--- src/rtl/dp_ir_reg.sv ---
// Debug-port instruction register: IR shift chain, update latch, registered
// data-register select decode and sticky EJTAG boot request.
module dp_ir_reg #(
  parameter int unsigned WIDTH      = 5,
  parameter logic [31:0] RST_INSTR  = 32'h0000_0001,
  parameter bit          UNK_BYPASS = 1'b0
) (
  input  logic             tck,
  input  logic             trst_n,
  input  logic             tlr,
  input  logic             capture_ir,
  input  logic             shift_ir,
  input  logic             update_ir,
  input  logic             tdi,
  output logic             tdo_ir,
  output logic [WIDTH-1:0] ir,
  output logic [3:0]       sel,
  output logic             ir_upd,
  output logic             ir_illegal,
  output logic             ejtag_boot
);

  localparam logic [WIDTH-1:0] CodeIdcode     = WIDTH'(8'h01);
  localparam logic [WIDTH-1:0] CodeSample     = WIDTH'(8'h02);
  localparam logic [WIDTH-1:0] CodeImpcode    = WIDTH'(8'h03);
  localparam logic [WIDTH-1:0] CodeAddress    = WIDTH'(8'h08);
  localparam logic [WIDTH-1:0] CodeData       = WIDTH'(8'h09);
  localparam logic [WIDTH-1:0] CodeControl    = WIDTH'(8'h0A);
  localparam logic [WIDTH-1:0] CodeEjtagBoot  = WIDTH'(8'h0C);
  localparam logic [WIDTH-1:0] CodeNormalBoot = WIDTH'(8'h0D);

  localparam logic [3:0] SelIdcode  = 4'd0;
  localparam logic [3:0] SelImpcode = 4'd1;
  localparam logic [3:0] SelAddress = 4'd2;
  localparam logic [3:0] SelData    = 4'd3;
  localparam logic [3:0] SelControl = 4'd4;
  localparam logic [3:0] SelBoot    = 4'd5;
  localparam logic [3:0] SelBypass  = 4'd6;
  localparam logic [3:0] SelSample  = 4'd7;
  localparam logic [3:0] SelAny     = 4'd8;

  // 1149.1 requires the two LSBs captured as 01; the rest are zero here.
  localparam logic [WIDTH-1:0] CapPattern = WIDTH'(1);
  localparam logic [WIDTH-1:0] RstCode    = RST_INSTR[WIDTH-1:0];

  // Returns {illegal, sel}.
  function automatic logic [4:0] decode(input logic [WIDTH-1:0] code);
    logic [3:0] s;
    logic       ill;
    ill = 1'b0;
    case (code)
      CodeIdcode:     s = SelIdcode;
      CodeImpcode:    s = SelImpcode;
      CodeAddress:    s = SelAddress;
      CodeData:       s = SelData;
      CodeControl:    s = SelControl;
      CodeEjtagBoot:  s = SelBoot;
      CodeNormalBoot: s = SelBypass;
      CodeSample:     s = SelSample;
      default: begin
        if (&code) begin
          s = SelBypass;
        end else begin
          ill = 1'b1;
          s   = UNK_BYPASS ? SelBypass : SelAny;
        end
      end
    endcase
    return {ill, s};
  endfunction

  localparam logic [4:0] RstDecode = decode(RstCode);

  logic [WIDTH-1:0] sr_q, sr_d;
  logic [WIDTH-1:0] ir_q, ir_d;
  logic [3:0]       sel_q, sel_d;
  logic             illegal_q, illegal_d;
  logic             upd_q, upd_d;
  logic             boot_q, boot_d;

  // Priority: tlr > update > capture > shift; lower strobes are dropped.
  always_comb begin
    sr_d   = sr_q;
    ir_d   = ir_q;
    upd_d  = 1'b0;
    boot_d = boot_q;
    if (tlr) begin
      ir_d  = RstCode;
      sr_d  = CapPattern;
      upd_d = 1'b1;
    end else if (update_ir) begin
      ir_d  = sr_q;
      upd_d = 1'b1;
      if (sr_q == CodeEjtagBoot) begin
        boot_d = 1'b1;
      end else if (sr_q == CodeNormalBoot) begin
        boot_d = 1'b0;
      end
    end else if (capture_ir) begin
      sr_d = CapPattern;
    end else if (shift_ir) begin
      sr_d = {tdi, sr_q[WIDTH-1:1]};
    end
    // Decode the next instruction so sel lands in the same cycle as ir.
    {illegal_d, sel_d} = decode(ir_d);
  end

  always_ff @(posedge tck) begin
    if (!trst_n) begin
      sr_q      <= CapPattern;
      ir_q      <= RstCode;
      sel_q     <= RstDecode[3:0];
      illegal_q <= RstDecode[4];
      upd_q     <= 1'b0;
      boot_q    <= 1'b0;
    end else begin
      sr_q      <= sr_d;
      ir_q      <= ir_d;
      sel_q     <= sel_d;
      illegal_q <= illegal_d;
      upd_q     <= upd_d;
      boot_q    <= boot_d;
    end
  end

  assign tdo_ir     = sr_q[0];
  assign ir         = ir_q;
  assign sel        = sel_q;
  assign ir_upd     = upd_q;
  assign ir_illegal = illegal_q;
  assign ejtag_boot = boot_q;

endmodule

--- config.mk ---
export PLATFORM = asap7
export DESIGN_NAME = dp_ir_reg
export DESIGN_NICKNAME = d
export VERILOG_FILES = /design/src/rtl/dp_ir_reg.sv
export SDC_FILE = /design/constraint.sdc
export NUM_CORES = 1
export LEC_CHECK = 0
export BUFFER_PORTS_ARGS = -buffer_cell BUFx3_ASAP7_75t_R
export CORE_MARGIN = 2
export CORE_UTILIZATION = 41
export CORNER = WC
export CTS_CLUSTER_SIZE = 8
export DETAILED_ROUTE_END_ITERATION = 8
export PLACE_DENSITY_LB_ADDON = 0.2
export REMOVE_ABC_BUFFERS = 1
export SYNTH_ARGS = -nofsm -noshare
export SYNTH_HDL_FRONTEND = slang
export SYNTH_SLANG_ARGS = --single-unit
--- constraint.sdc ---
# times in ps, capacitances in fF
create_clock -name tck -period 749 [get_ports tck]
set_input_delay 74.9 -clock tck [delete_from_list [all_inputs] [get_ports tck]]
set_output_delay 74.9 -clock tck [all_outputs]
set_load 2 [all_outputs]
# Yosys cells after proc, flatten, opt, wreduce, memory -nomap -nowiden
# Index checks and enable logic that the tools add are counted.
# op_classes
n_eq_ne,10
n_mux,11
bitwise_logic,3
reduce_logical,7
# ops
operator,count
$eq A5 B4 Y1 const B,7
$pmux W4 S8,1
$mux W5,4
$eq A5 B2 Y1 const B,2
$reduce_or A9 Y1,1
$eq A5 B1 Y1 const B,1
$mux W1,5
$reduce_and A5 Y1,1
$mux W4,1
$reduce_bool A2 Y1,2
$not A1 Y1,3
$reduce_and A3 Y1,1
$reduce_and A2 Y1,1
$reduce_or A2 Y1,1
# word_totals
reg_bits,17
inputBits,7
output_inout_bits,13
word_cells,37

# Logic depth before layout (Yosys ltp)
# Gate-level depths: netlist of run 1.
# depth
ltp_word,5
mapped_depth,7

# Least setup slack after synthesis of run 1
# No wires, ideal clock.
# synth_timing
kind,input -> register
from,in tlr
to,"reg sel_q[1], in the netlist sel[1]"
arrival_time_ps,338.1
required_ps,739.8
setup_slack_ps,401.8
stages,6
cell_sequence,BUFx2 > INVx1 > OA211x2 > OA211x2 > AO32x1 > OA21x2
# synth_via
elab_chain_cells,4
elab_cells_between_ends,12
cone_classes,eq/ne: 8; mux: 3; reduce/logical: 1
# synth_rtl
item,line,rtl
from (decl),10,"input logic tlr,"
$mux W5 *,87,if (tlr) begin
$reduce_and A5 Y1,61,if (&code) begin
$mux W4,61,
$pmux W4 S8 *,51,case (code)
to (signal assigned),112,sel_q <= RstDecode[3:0];
to (signal assigned),119,sel_q <= sel_d;
to (decl),76,"logic [3:0] sel_q, sel_d;"
# Every way passes the cells marked *; elsewhere a longest branch is shown, timed or not.
# A chain may end at the register's enable or synchronous reset.

# Worst setup path in the final report of run 1
# layout_timing
from,reg sr_q[1]
to,"reg sel_q[1], in the netlist sel[1]"
# layout_via
elab_chain_cells,5
elab_cells_between_ends,13
cone_classes,eq/ne: 8; mux: 4; reduce/logical: 1
# layout_rtl
item,line,rtl
from (decl),74,"logic [WIDTH-1:0] sr_q, sr_d;"
from (signal assigned),110,sr_q <= CapPattern;
from (signal assigned),117,sr_q <= sr_d;
$mux W5 *,91,end else if (update_ir) begin
$mux W5 *,87,
$reduce_and A5 Y1,61,
$mux W4,61,
$pmux W4 S8 *,51,
# Marks and branches as above.

==> results of run 1 <==
[worst max-delay path, cell delays in order, from the launching register on]
cell      delay (ps)
DFFHQNx1         115
NAND2x2           24
OA211x2           69
OA211x2           65
AO32x1            49
OA21x2            36
[layer usage]
metal | vias up | GRT usage (%) | wire length, um
M6 | 0 | 0 | 0
M1 | 373 | - | -
M7 | - | 0 | 0
M5 | 0 | 1.423 | 9
M3 | 49 | 5.331 | 94
M2 | 452 | 6.374 | 89
M4 | 12 | 1.948 | 25
[worst min-delay path by stage]
stage	from	to	slack, ps	cells after the start
floorplan	trst_n	ir_upd	80	1
global placement	sr_q[3]	sr_q[2]	109	2
detailed placement	sr_q[2]	sr_q[1]	109	2
CTS	trst_n	sel[2]	44	2
global route	trst_n	sel[2]	43	2
finish	trst_n	ir_upd	45	2
[through the flow]
stage               cells  instance area (um2)  setup slack (ps)
floorplan              95                12.10             409.0
global placement      154                14.93             367.6
detailed placement    154                14.93             362.7
CTS                   157                15.15             391.9
global route          157                15.15             384.0
finish                157                15.15             389.4
[sequential cells by signal, indices dropped and copies added (netlist names)]
name,count
ejtag_boot,1
ir,5
ir_upd,1
sel,4
sr_q,5
[power by group through the flow]
| stage | clock network [uW] | registers [uW] | logic, uW |
|---|---|---|---|
| 2_1_floorplan | 0 | 21.4 | 3.80 |
| 3_3_place_gp | 0 | 21.4 | 6.29 |
| 3_5_place_dp | 0 | 21.4 | 6.31 |
| 4_1_cts | 9.11 | 20.6 | 6.33 |
| 5_1_grt | 9.81 | 20.6 | 6.60 |
| 6_report | 8.94 | 20.6 | 6.26 |
[area by class of cell]
class / instances / area, um2
repair buffers: 19 / 1.662
fillers: 157 / 14.59
flip-flops and latches: 16 / 4.666
clock buffers: 3 / 0.2187
well taps: 40 / 1.166
inverters: 19 / 0.8456
multi-input cells: 60 / 6.590
[logic make-up (layout without fill, tap and decap cells)]
family	count (synthesis)	after routing	synth area share (%)
AOI/OAI and AO/OA	27	27	27.59
and+or+nand+nor	33	33	24.37
DFF	16	16	36.78
buffers and inverters	26	41	11.26
[placed cells by master (no fill, tap or decap)]
cell type	count
INVx1	18
OA22x2	4
OA21x2	8
AO32x1	1
AO21x1	1
AO221x1	1
AND4x2	1
AND3x1	1
OR4x2	2
AO211x2	2
OA211x2	4
NAND2x1	4
NAND2x2	1
OR3x1	6
OAI21x1	3
AOI211x1	2
BUFx2	3
INVx2	1
OR2x2	1
DFFHQNx1	16
OR5x1	1
AND2x2	7
AOI21x1	1
BUFx3	19
AND4x1	2
NOR2x1	7
==> impl_metrics.py, run 1 <==
metrics = {
    "global_route": {
        "grt_max_degree": 17,
        "grt_pass1_wl_um": 355,
        "grt_pass1_vias": 805,
        "grt_remaining_overflow": 0,
        "grt_use_total_pct": 3.056,
    },
    "power": {
        "clkPwrFrac_pct": 25.0,
        "total_power_uw": 35.79,
        "p_per_area_mw_per_mm2": 2363,
        "p_sw_share_pct": 25.72,
        "p_seq_share_pct": 57.6,
        "pwr-share-comb_pct": 17.5,
        "power.internal_uw": 26.40,
        "p_switching_uw": 9.204,
        "peakVddDrop_mv": 1.136,
        "total_leakage_power_uw": 0.1888,
    },
    "synth": {
        "ys_async_sr_fraction_pct": 0,
        "synth.top_cells.by_count": "INVx1 (18), DFFHQNx1 (16), OA21x2 (8)",
        "yosysMostFrequentCell": "INVx1",
        "ys_ff_latch": 16,
        "synthFlopType": "DFFHQNx1",
        "synth_area_leaders": "DFFHQNx1 (37%), OA21x2 (6.4%), INVx1 (6.2%), AND2x2 (4.8%), NOR2x1 (4.8%)",
        "syn_inst": 102,
        "yosysTopAreaCellShare_pct": 36.78,
        "yosysWarnings": 1,
        "ys_seq_area_share_pct": 36.78,
        "syn_avg_cell_area_um2": 0.1244,
        "yosysTopAreaCell": "DFFHQNx1",
        "netlist_area_um2": 12.69,
        "netlist-cell-type-count": 26,
    },
    "sta": {
        "fin_skew_ps": 4.630,
        "finalSetupViolations": 0,
        "period_needed_ps": 359.6,
        "fmax_mhz": 2781,
        "relSlewSlack_pct": 62.35,
        "worst_hold_slack_ps": 45.26,
        "period_share_pct": 48.01,
        "report.final.slew_viol_count": 0,
        "setup_tns_ps": 0,
        "worstMarginPinSlew_ps": 120.5,
        "hold_viol_final": 0,
        "rsz0062_at_grt": "false",
    },
    "setup_path": {
        "r2r_slack_ps": 389,
        "required_ps": 811,
        "worstRegToRegCells": 5,
        "worst_setup_path_start_kind": "register",
        "timing.rr.start": "sr_q[1]",
        "crit_arrival_ps": 421,
        "endpoint": "sel[1]",
        "r2r_end": "sel[1]",
        "path_class": "reg2reg",
        "critPathLaunch": "sr_q[1]",
        "endpoint_kind": "register",
        "crit_fanout": 5,
    },
    "detailed_routing": {
        "vias": 886,
        "dr.pass1.iters": 2,
        "vias_per_cell": 5.643,
        "detail_route.wirelength_um": 219,
        "drtIter0Drc": 12,
        "drtAntennaViolNets": 0,
        "wl_per_cell_um": 1.395,
        "drc_errors": 0,
    },
    "clocking": {
        "path_clk_slew_ps": 41,
        "root_buffer": "BUFx2",
        "clkSinkCount": 16,
        "insertion_delay_ps": 63,
        "cts_setup_buffers": 0,
        "cts_buffer_depth": 2,
        "cts.repair.resized": 0,
        "cts_hold_buffers": 0,
        "h-tree-depth": 1,
        "cts_tree": "done",
        "numCtsBuffers": 3,
    },
    "run_status": {
        "status": "complete, no violations",
    },
    "job": {
        "maxCapViolations": 0,
    },
    "layout": {
        "postLayoutCoreUtil_pct": 50.93,
        "nNetsFinal": 126,
        "drive_above_1_share_pct": 45.30,
        "areaGrowthSynthToFinish_pct": 19.42,
        "antenna_cells_inserted": 0,
    },
    "die": {
        "die-area_um2": 91.43,
        "ios": 20,
        "rows": 20,
        "die_y_um": 9.562,
        "initial_core_util_pct": 42.65,
        "design.core.area_um2": 29.74,
        "die_w_um": 9.562,
    },
    "placed_design": {
        "gp_congestion": 0.4904,
        "dp_hpwl_um": 176.1,
        "io_buffers": 19,
    },
    "hold_path": {
        "hp-class": "in2reg",
    },
}
No activity file was read; power rests on OpenSTA's default activity.
==> inputs of run 2 (changes only) <==
- clock period: 749 -> 357 ps (I/O delays scaled with it)
==> run 2 against run 1 <==
  * Utilization increased by 2.2 points
  * Wire length increased by 5.9%
  * Register-to-register slack got worse by 370 ps
  * Sequential power increased by 110%
  * Design area increased by 4.3%
  * Combinational power increased by 120%
  * Clock skew decreased by 0.32 ps
  * Die area unchanged
  * Critical path depth unchanged
  * Critical endpoint unchanged
  * Largest cell class unchanged
  * Largest power group unchanged
  * Highest routed layer unchanged
==> impl_metrics.py, run 2 (synthesis gave the netlist of run 1 again) <==
metrics = {
    "run_status": {
        "status": "complete, no violations",
    },
    "detailed_routing": {
        "detail_route.wirelength_um": 232,
        "top_layer": "M5",
        "wl_m2_um": 93,
        "vias": 924,
        "wl_m3_um": 105,
        "drtAntennaViolNets": 0,
        "dr.pass1.iters": 2,
        "vias_per_cell": 5.566,
        "wl_m4_um": 25,
        "wl_per_cell_um": 1.398,
        "drtIter0Drc": 9,
        "drc_errors": 0,
    },
    "setup_path": {
        "crit_chain": "NAND2x2 -> OA211x2 -> OA211x2 -> AO32x1 -> OA21x2",
        "path_class": "reg2reg",
        "cp_num_buf_inv": 0,
        "crit_arrival_ps": 401,
        "slowest_delay_ps": 98,
        "critPathSlowestCell": "DFFHQNx1",
        "crit_fanout": 5,
        "cp_top_family": "compound AO/OA/AOI/OAI gates",
        "required_ps": 420,
        "worst_setup_path_start_kind": "register",
        "cp_common_cell": "OA211x2",
        "endpoint_kind": "register",
    },
    "sta": {
        "worstMarginPinSlew_ps": 107.4,
        "worst_hold_slack_ps": 5.892,
        "setup_tns_ps": 0,
        "report.final.slew_viol_count": 0,
        "hold_viol_final": 0,
        "rsz0062_at_grt": "false",
        "period_needed_ps": 338.0,
        "period_share_pct": 94.67,
        "relSlewSlack_pct": 66.42,
        "fmax_mhz": 2959,
        "fin_skew_ps": 4.310,
        "finalSetupViolations": 0,
    },
    "global_route": {
        "grt_use_total_pct": 3.297,
        "grt_max_degree": 11,
        "grt_pass1_vias": 911,
        "grt_remaining_overflow": 0,
        "grt_pass1_wl_um": 387,
    },
    "die": {
        "die_w_um": 9.562,
        "die_y_um": 9.562,
        "ios": 20,
        "design.core.area_um2": 29.74,
        "rows": 20,
        "die-area_um2": 91.43,
        "initial_core_util_pct": 42.65,
    },
    "clocking": {
        "cts_tree": "done",
        "cts_setup_buffers": 0,
        "numCtsBuffers": 3,
        "h-tree-depth": 1,
        "cts_buffer_depth": 2,
        "clkSinkCount": 16,
        "cts_hold_buffers": 0,
        "cts.repair.resized": 0,
        "insertion_delay_ps": 63,
        "root_buffer": "BUFx2",
        "path_clk_slew_ps": 42,
    },
    "power": {
        "peakVddDrop_mv": 2.429,
        "p_per_area_mw_per_mm2": 4803,
        "total_leakage_power_uw": 0.2004,
    },
    "layout": {
        "areaGrowthSynthToFinish_pct": 24.59,
        "final_common_cell": "BUFx3",
        "antenna_cells_inserted": 0,
        "mostFrequentLayoutCells": "BUFx3 (19), INVx1 (18), DFFHQNx1 (16), BUFx2 (12), OA21x2 (8)",
        "fillers": 163,
        "nNetsFinal": 135,
        "drive_above_1_share_pct": 49.21,
    },
    "placed_design": {
        "io_buffers": 19,
        "gp_congestion": 0.4893,
        "dp_hpwl_um": 195.3,
    },
    "job": {
        "maxCapViolations": 0,
    },
    "hold_path": {
        "hp-class": "in2reg",
    },
}
==> run 2: cell count changes in the layout (fill, tap and decap cells not counted), sizes merged <==
| cell | previous run | this run |
|---|---|---|
| BUF | 22 | 31 |
==> run 2: routing by layer <==
layer	GRT usage, %	vias to the layer above
M4	2.130	13
M1	-	391
M3	6.350	47
M2	6.406	473
M6	0	0
M5	1.240	0
M7	0	-
==> run 2: path summary, 6_finish.rpt <==
| check | from | endpoint | slack, ps | cells after the start |
|---|---|---|---|---|
| worst max register to register | sr_q[1] | sel[1] | 19 | 5 |
| worst max-delay path | sr_q[1] | sel[1] | 19 | 5 |
| worst min-delay path | trst_n | sel[1] | 6 | 2 |
| worst min register to register | sr_q[2] | sr_q[1] | 119 | 3 |
==> run 2: power breakdown <==
part           switching [uW]  internal [uW]  total, uW
registers               0.461           42.6       43.1
logic                    7.06           6.50       13.7
clock network            12.3           6.79       19.0
total                    19.8           55.9       75.9
==> run 2: worst register-to-register path: stages, from the launching register on <==
cell and delay, ps:
DFFHQNx1 98, NAND2x2 21, OA211x2 67, OA211x2 64, AO32x1 50, OA21x2 37
==> run 2: metrics by stage <==
step	std cells	cell area (um2)	worst slack [ps]	power (uW)	utilization, %
6_report	166	15.80	19.02	75.90	53.14
5_1_grt	166	15.80	11.82	78.63	53.14
2_1_floorplan	95	12.10	17.02	52.72	-
3_3_place_gp	163	15.59	24.63	58.68	52.40
4_1_cts	166	15.80	19.35	76.51	53.14
3_5_place_dp	163	15.59	23.92	58.77	52.40
==> run 2: cell type report <==
| type | instances | area, um2 | area share [%] |
|---|---|---|---|
| repair buffers | 28 | 2.318 | 14.67 |
| well taps | 40 | 1.166 | 7.380 |
| inverters | 19 | 0.8456 | 5.351 |
| clock buffers | 3 | 0.2187 | 1.384 |
| flip-flops and latches | 16 | 4.666 | 29.52 |
| multi-input cells | 60 | 6.590 | 41.70 |
==> inputs of run 3 (changes only) <==
- CORE_UTILIZATION: 41 -> 54
==> run 3 against run 2 <==
  * Global-route usage rose by 0.44 points
  * Setup slack got worse by 2.0 ps
  * Clock-buffer cell count rose by 1
  * First-iteration DRC count increased to 3.8 times the previous value
  * Utilization increased by 18 points
  * Sequential share of layout area grew 0.39 points
  * Non-clock buffer count shrank 2
  * Hold slack improved by 10 ps
  * Design area shrank 1.3%
  * Via count down 0.22%
  * Wire length grew 0.86%
  * Critical path type unchanged
  * Largest cell class unchanged
  * Largest power group unchanged
==> impl_metrics.py, run 3 (synthesis gave the netlist of run 1 again) <==
metrics = {
    "die": {
        "die_w_um": 8.846,
        "die-area_um2": 78.25,
        "rows": 17,
        "initial_core_util_pct": 58.16,
        "design.core.area_um2": 21.81,
        "die_y_um": 8.846,
        "ios": 20,
    },
    "hold_path": {
        "hp-class": "in2reg",
        "hold_end": "ir_upd",
        "hp-start": "tlr",
        "hold_depth": 2,
    },
    "layout": {
        "nNetsFinal": 133,
        "final-instance-count-excl-fill": 159,
        "postLayoutCoreUtil_pct": 71.52,
        "drive_above_1_share_pct": 48.80,
        "mostFrequentLayoutCells": "BUFx3 (19), INVx1 (18), DFFHQNx1 (16), BUFx2 (10), OA21x2 (8)",
        "final_common_cell": "BUFx3",
        "antenna_cells_inserted": 0,
        "areaGrowthSynthToFinish_pct": 22.98,
    },
    "detailed_routing": {
        "drtIter0Drc": 34,
        "vias_per_cell": 5.799,
        "drtAntennaViolNets": 0,
        "dr.pass1.iters": 2,
        "vias": 922,
        "drc_errors": 0,
        "wl_per_cell_um": 1.472,
        "detail_route.wirelength_um": 234,
    },
    "global_route": {
        "grt_use_total_pct": 3.734,
        "grt_remaining_overflow": 0,
        "grt_max_degree": 11,
        "grt_pass1_vias": 920,
        "grt_pass1_wl_um": 384,
    },
    "setup_path": {
        "critPathSlowestCell": "DFFHQNx1",
        "worst_setup_path_start_kind": "register",
        "r2r_end": "sel[1]",
        "required_ps": 421,
        "crit_fanout": 5,
        "timing.rr.start": "sr_q[1]",
        "endpoint_kind": "register",
        "slowest_delay_ps": 100,
        "crit_chain": "NAND2x2 -> OA211x2 -> OA211x2 -> AO32x1 -> OA21x2",
        "r2r_slack_ps": 17,
        "worstRegToRegCells": 5,
        "crit_arrival_ps": 404,
        "cp_common_cell": "OA211x2",
        "path_class": "reg2reg",
    },
    "clocking": {
        "path_clk_slew_ps": 46,
        "h-tree-depth": 1,
        "numCtsBuffers": 3,
        "cts_setup_buffers": 0,
        "cts_tree": "done",
        "cts.repair.resized": 0,
        "clkSinkCount": 16,
        "root_buffer": "BUFx2",
        "insertion_delay_ps": 65,
        "cts_hold_buffers": 0,
        "cts_buffer_depth": 2,
    },
    "sta": {
        "setup_tns_ps": 0,
        "fmax_mhz": 2942,
        "rsz0062_at_grt": "false",
        "hold_viol_final": 0,
        "period_share_pct": 95.22,
        "finalSetupViolations": 0,
        "worstMarginPinSlew_ps": 122.7,
        "report.final.slew_viol_count": 0,
        "worst_hold_slack_ps": 16.12,
        "relSlewSlack_pct": 61.67,
        "fin_skew_ps": 5.988,
        "period_needed_ps": 339.9,
    },
    "power": {
        "total_leakage_power_uw": 0.1996,
        "pwr-share-comb_pct": 16.9,
        "clkPwrFrac_pct": 29.7,
        "power.internal_uw": 59.63,
        "p_sw_share_pct": 25.90,
        "p_per_area_mw_per_mm2": 5176,
        "p_switching_uw": 20.91,
        "peakVddDrop_mv": 2.171,
        "p_seq_share_pct": 53.4,
    },
    "placed_design": {
        "dp_hpwl_um": 189.7,
        "gp_congestion": 0.5122,
        "io_buffers": 19,
        "dp.cells": 154,
    },
    "job": {
        "maxCapViolations": 0,
    },
    "run_status": {
        "status": "complete, no violations",
    },
}
## run 3: worst max path at each step
stage	start	cells after the start	endpoint	slack, ps
finish	sr_q[1]	5	sel[1]	17
global route	sr_q[1]	5	sel[1]	14
CTS	sr_q[1]	5	sel[1]	20
detailed placement	update_ir	6	sel[3]	13
global placement	update_ir	6	sel[3]	22
floorplan	sr_q[1]	5	sel[1]	17
## run 3: per-stage QoR
step | setup slack [ps] | total power (uW) | instance area [um2]
3_5_place_dp | 12.67 | 58.45 | 15.19
4_1_cts | 19.72 | 81.11 | 15.53
6_report | 17.06 | 80.75 | 15.60
3_3_place_gp | 21.54 | 58.21 | 15.19
2_1_floorplan | 17.02 | 52.72 | 12.10
5_1_grt | 14.13 | 83.35 | 15.60
## run 3: area by class of cell
| cell class | count | area [um2] |
|---|---|---|
| clock buffers | 4 | 0.3353 |
| fillers | 138 | 6.211 |
| inverters | 19 | 0.8456 |
| multi-input cells | 60 | 6.590 |
| flip-flops and latches | 16 | 4.666 |
| well taps | 34 | 0.9914 |
| repair buffers | 26 | 2.172 |
## run 3: critical path, delay by kind of cell, from the launching register on
| family | cells | cell delay (ps) |
|---|---|---|
| AO/OA/AOI/OAI | 4 | 217 |
| AND/OR/NAND/NOR | 1 | 21 |
| flip-flops | 1 | 100 |
## run 3: power by group through the flow
stage / clock [uW] / combinational (uW) / sequential [uW]
floorplan: 0 / 7.87 / 44.9
global placement: 0 / 13.3 / 44.9
detailed placement: 0 / 13.6 / 44.9
CTS: 24.4 / 13.6 / 43.1
global route: 25.9 / 14.3 / 43.1
finish: 24.0 / 13.6 / 43.1
## run 3: routing by layer
| layer | track usage (%) | routed length, um |
|---|---|---|
| M4 | 2.255 | 27 |
| M6 | 0 | 0 |
| M2 | 7.689 | 92 |
| M3 | 7.002 | 106 |
| M7 | 0 | 0 |
| M5 | 1.275 | 7 |
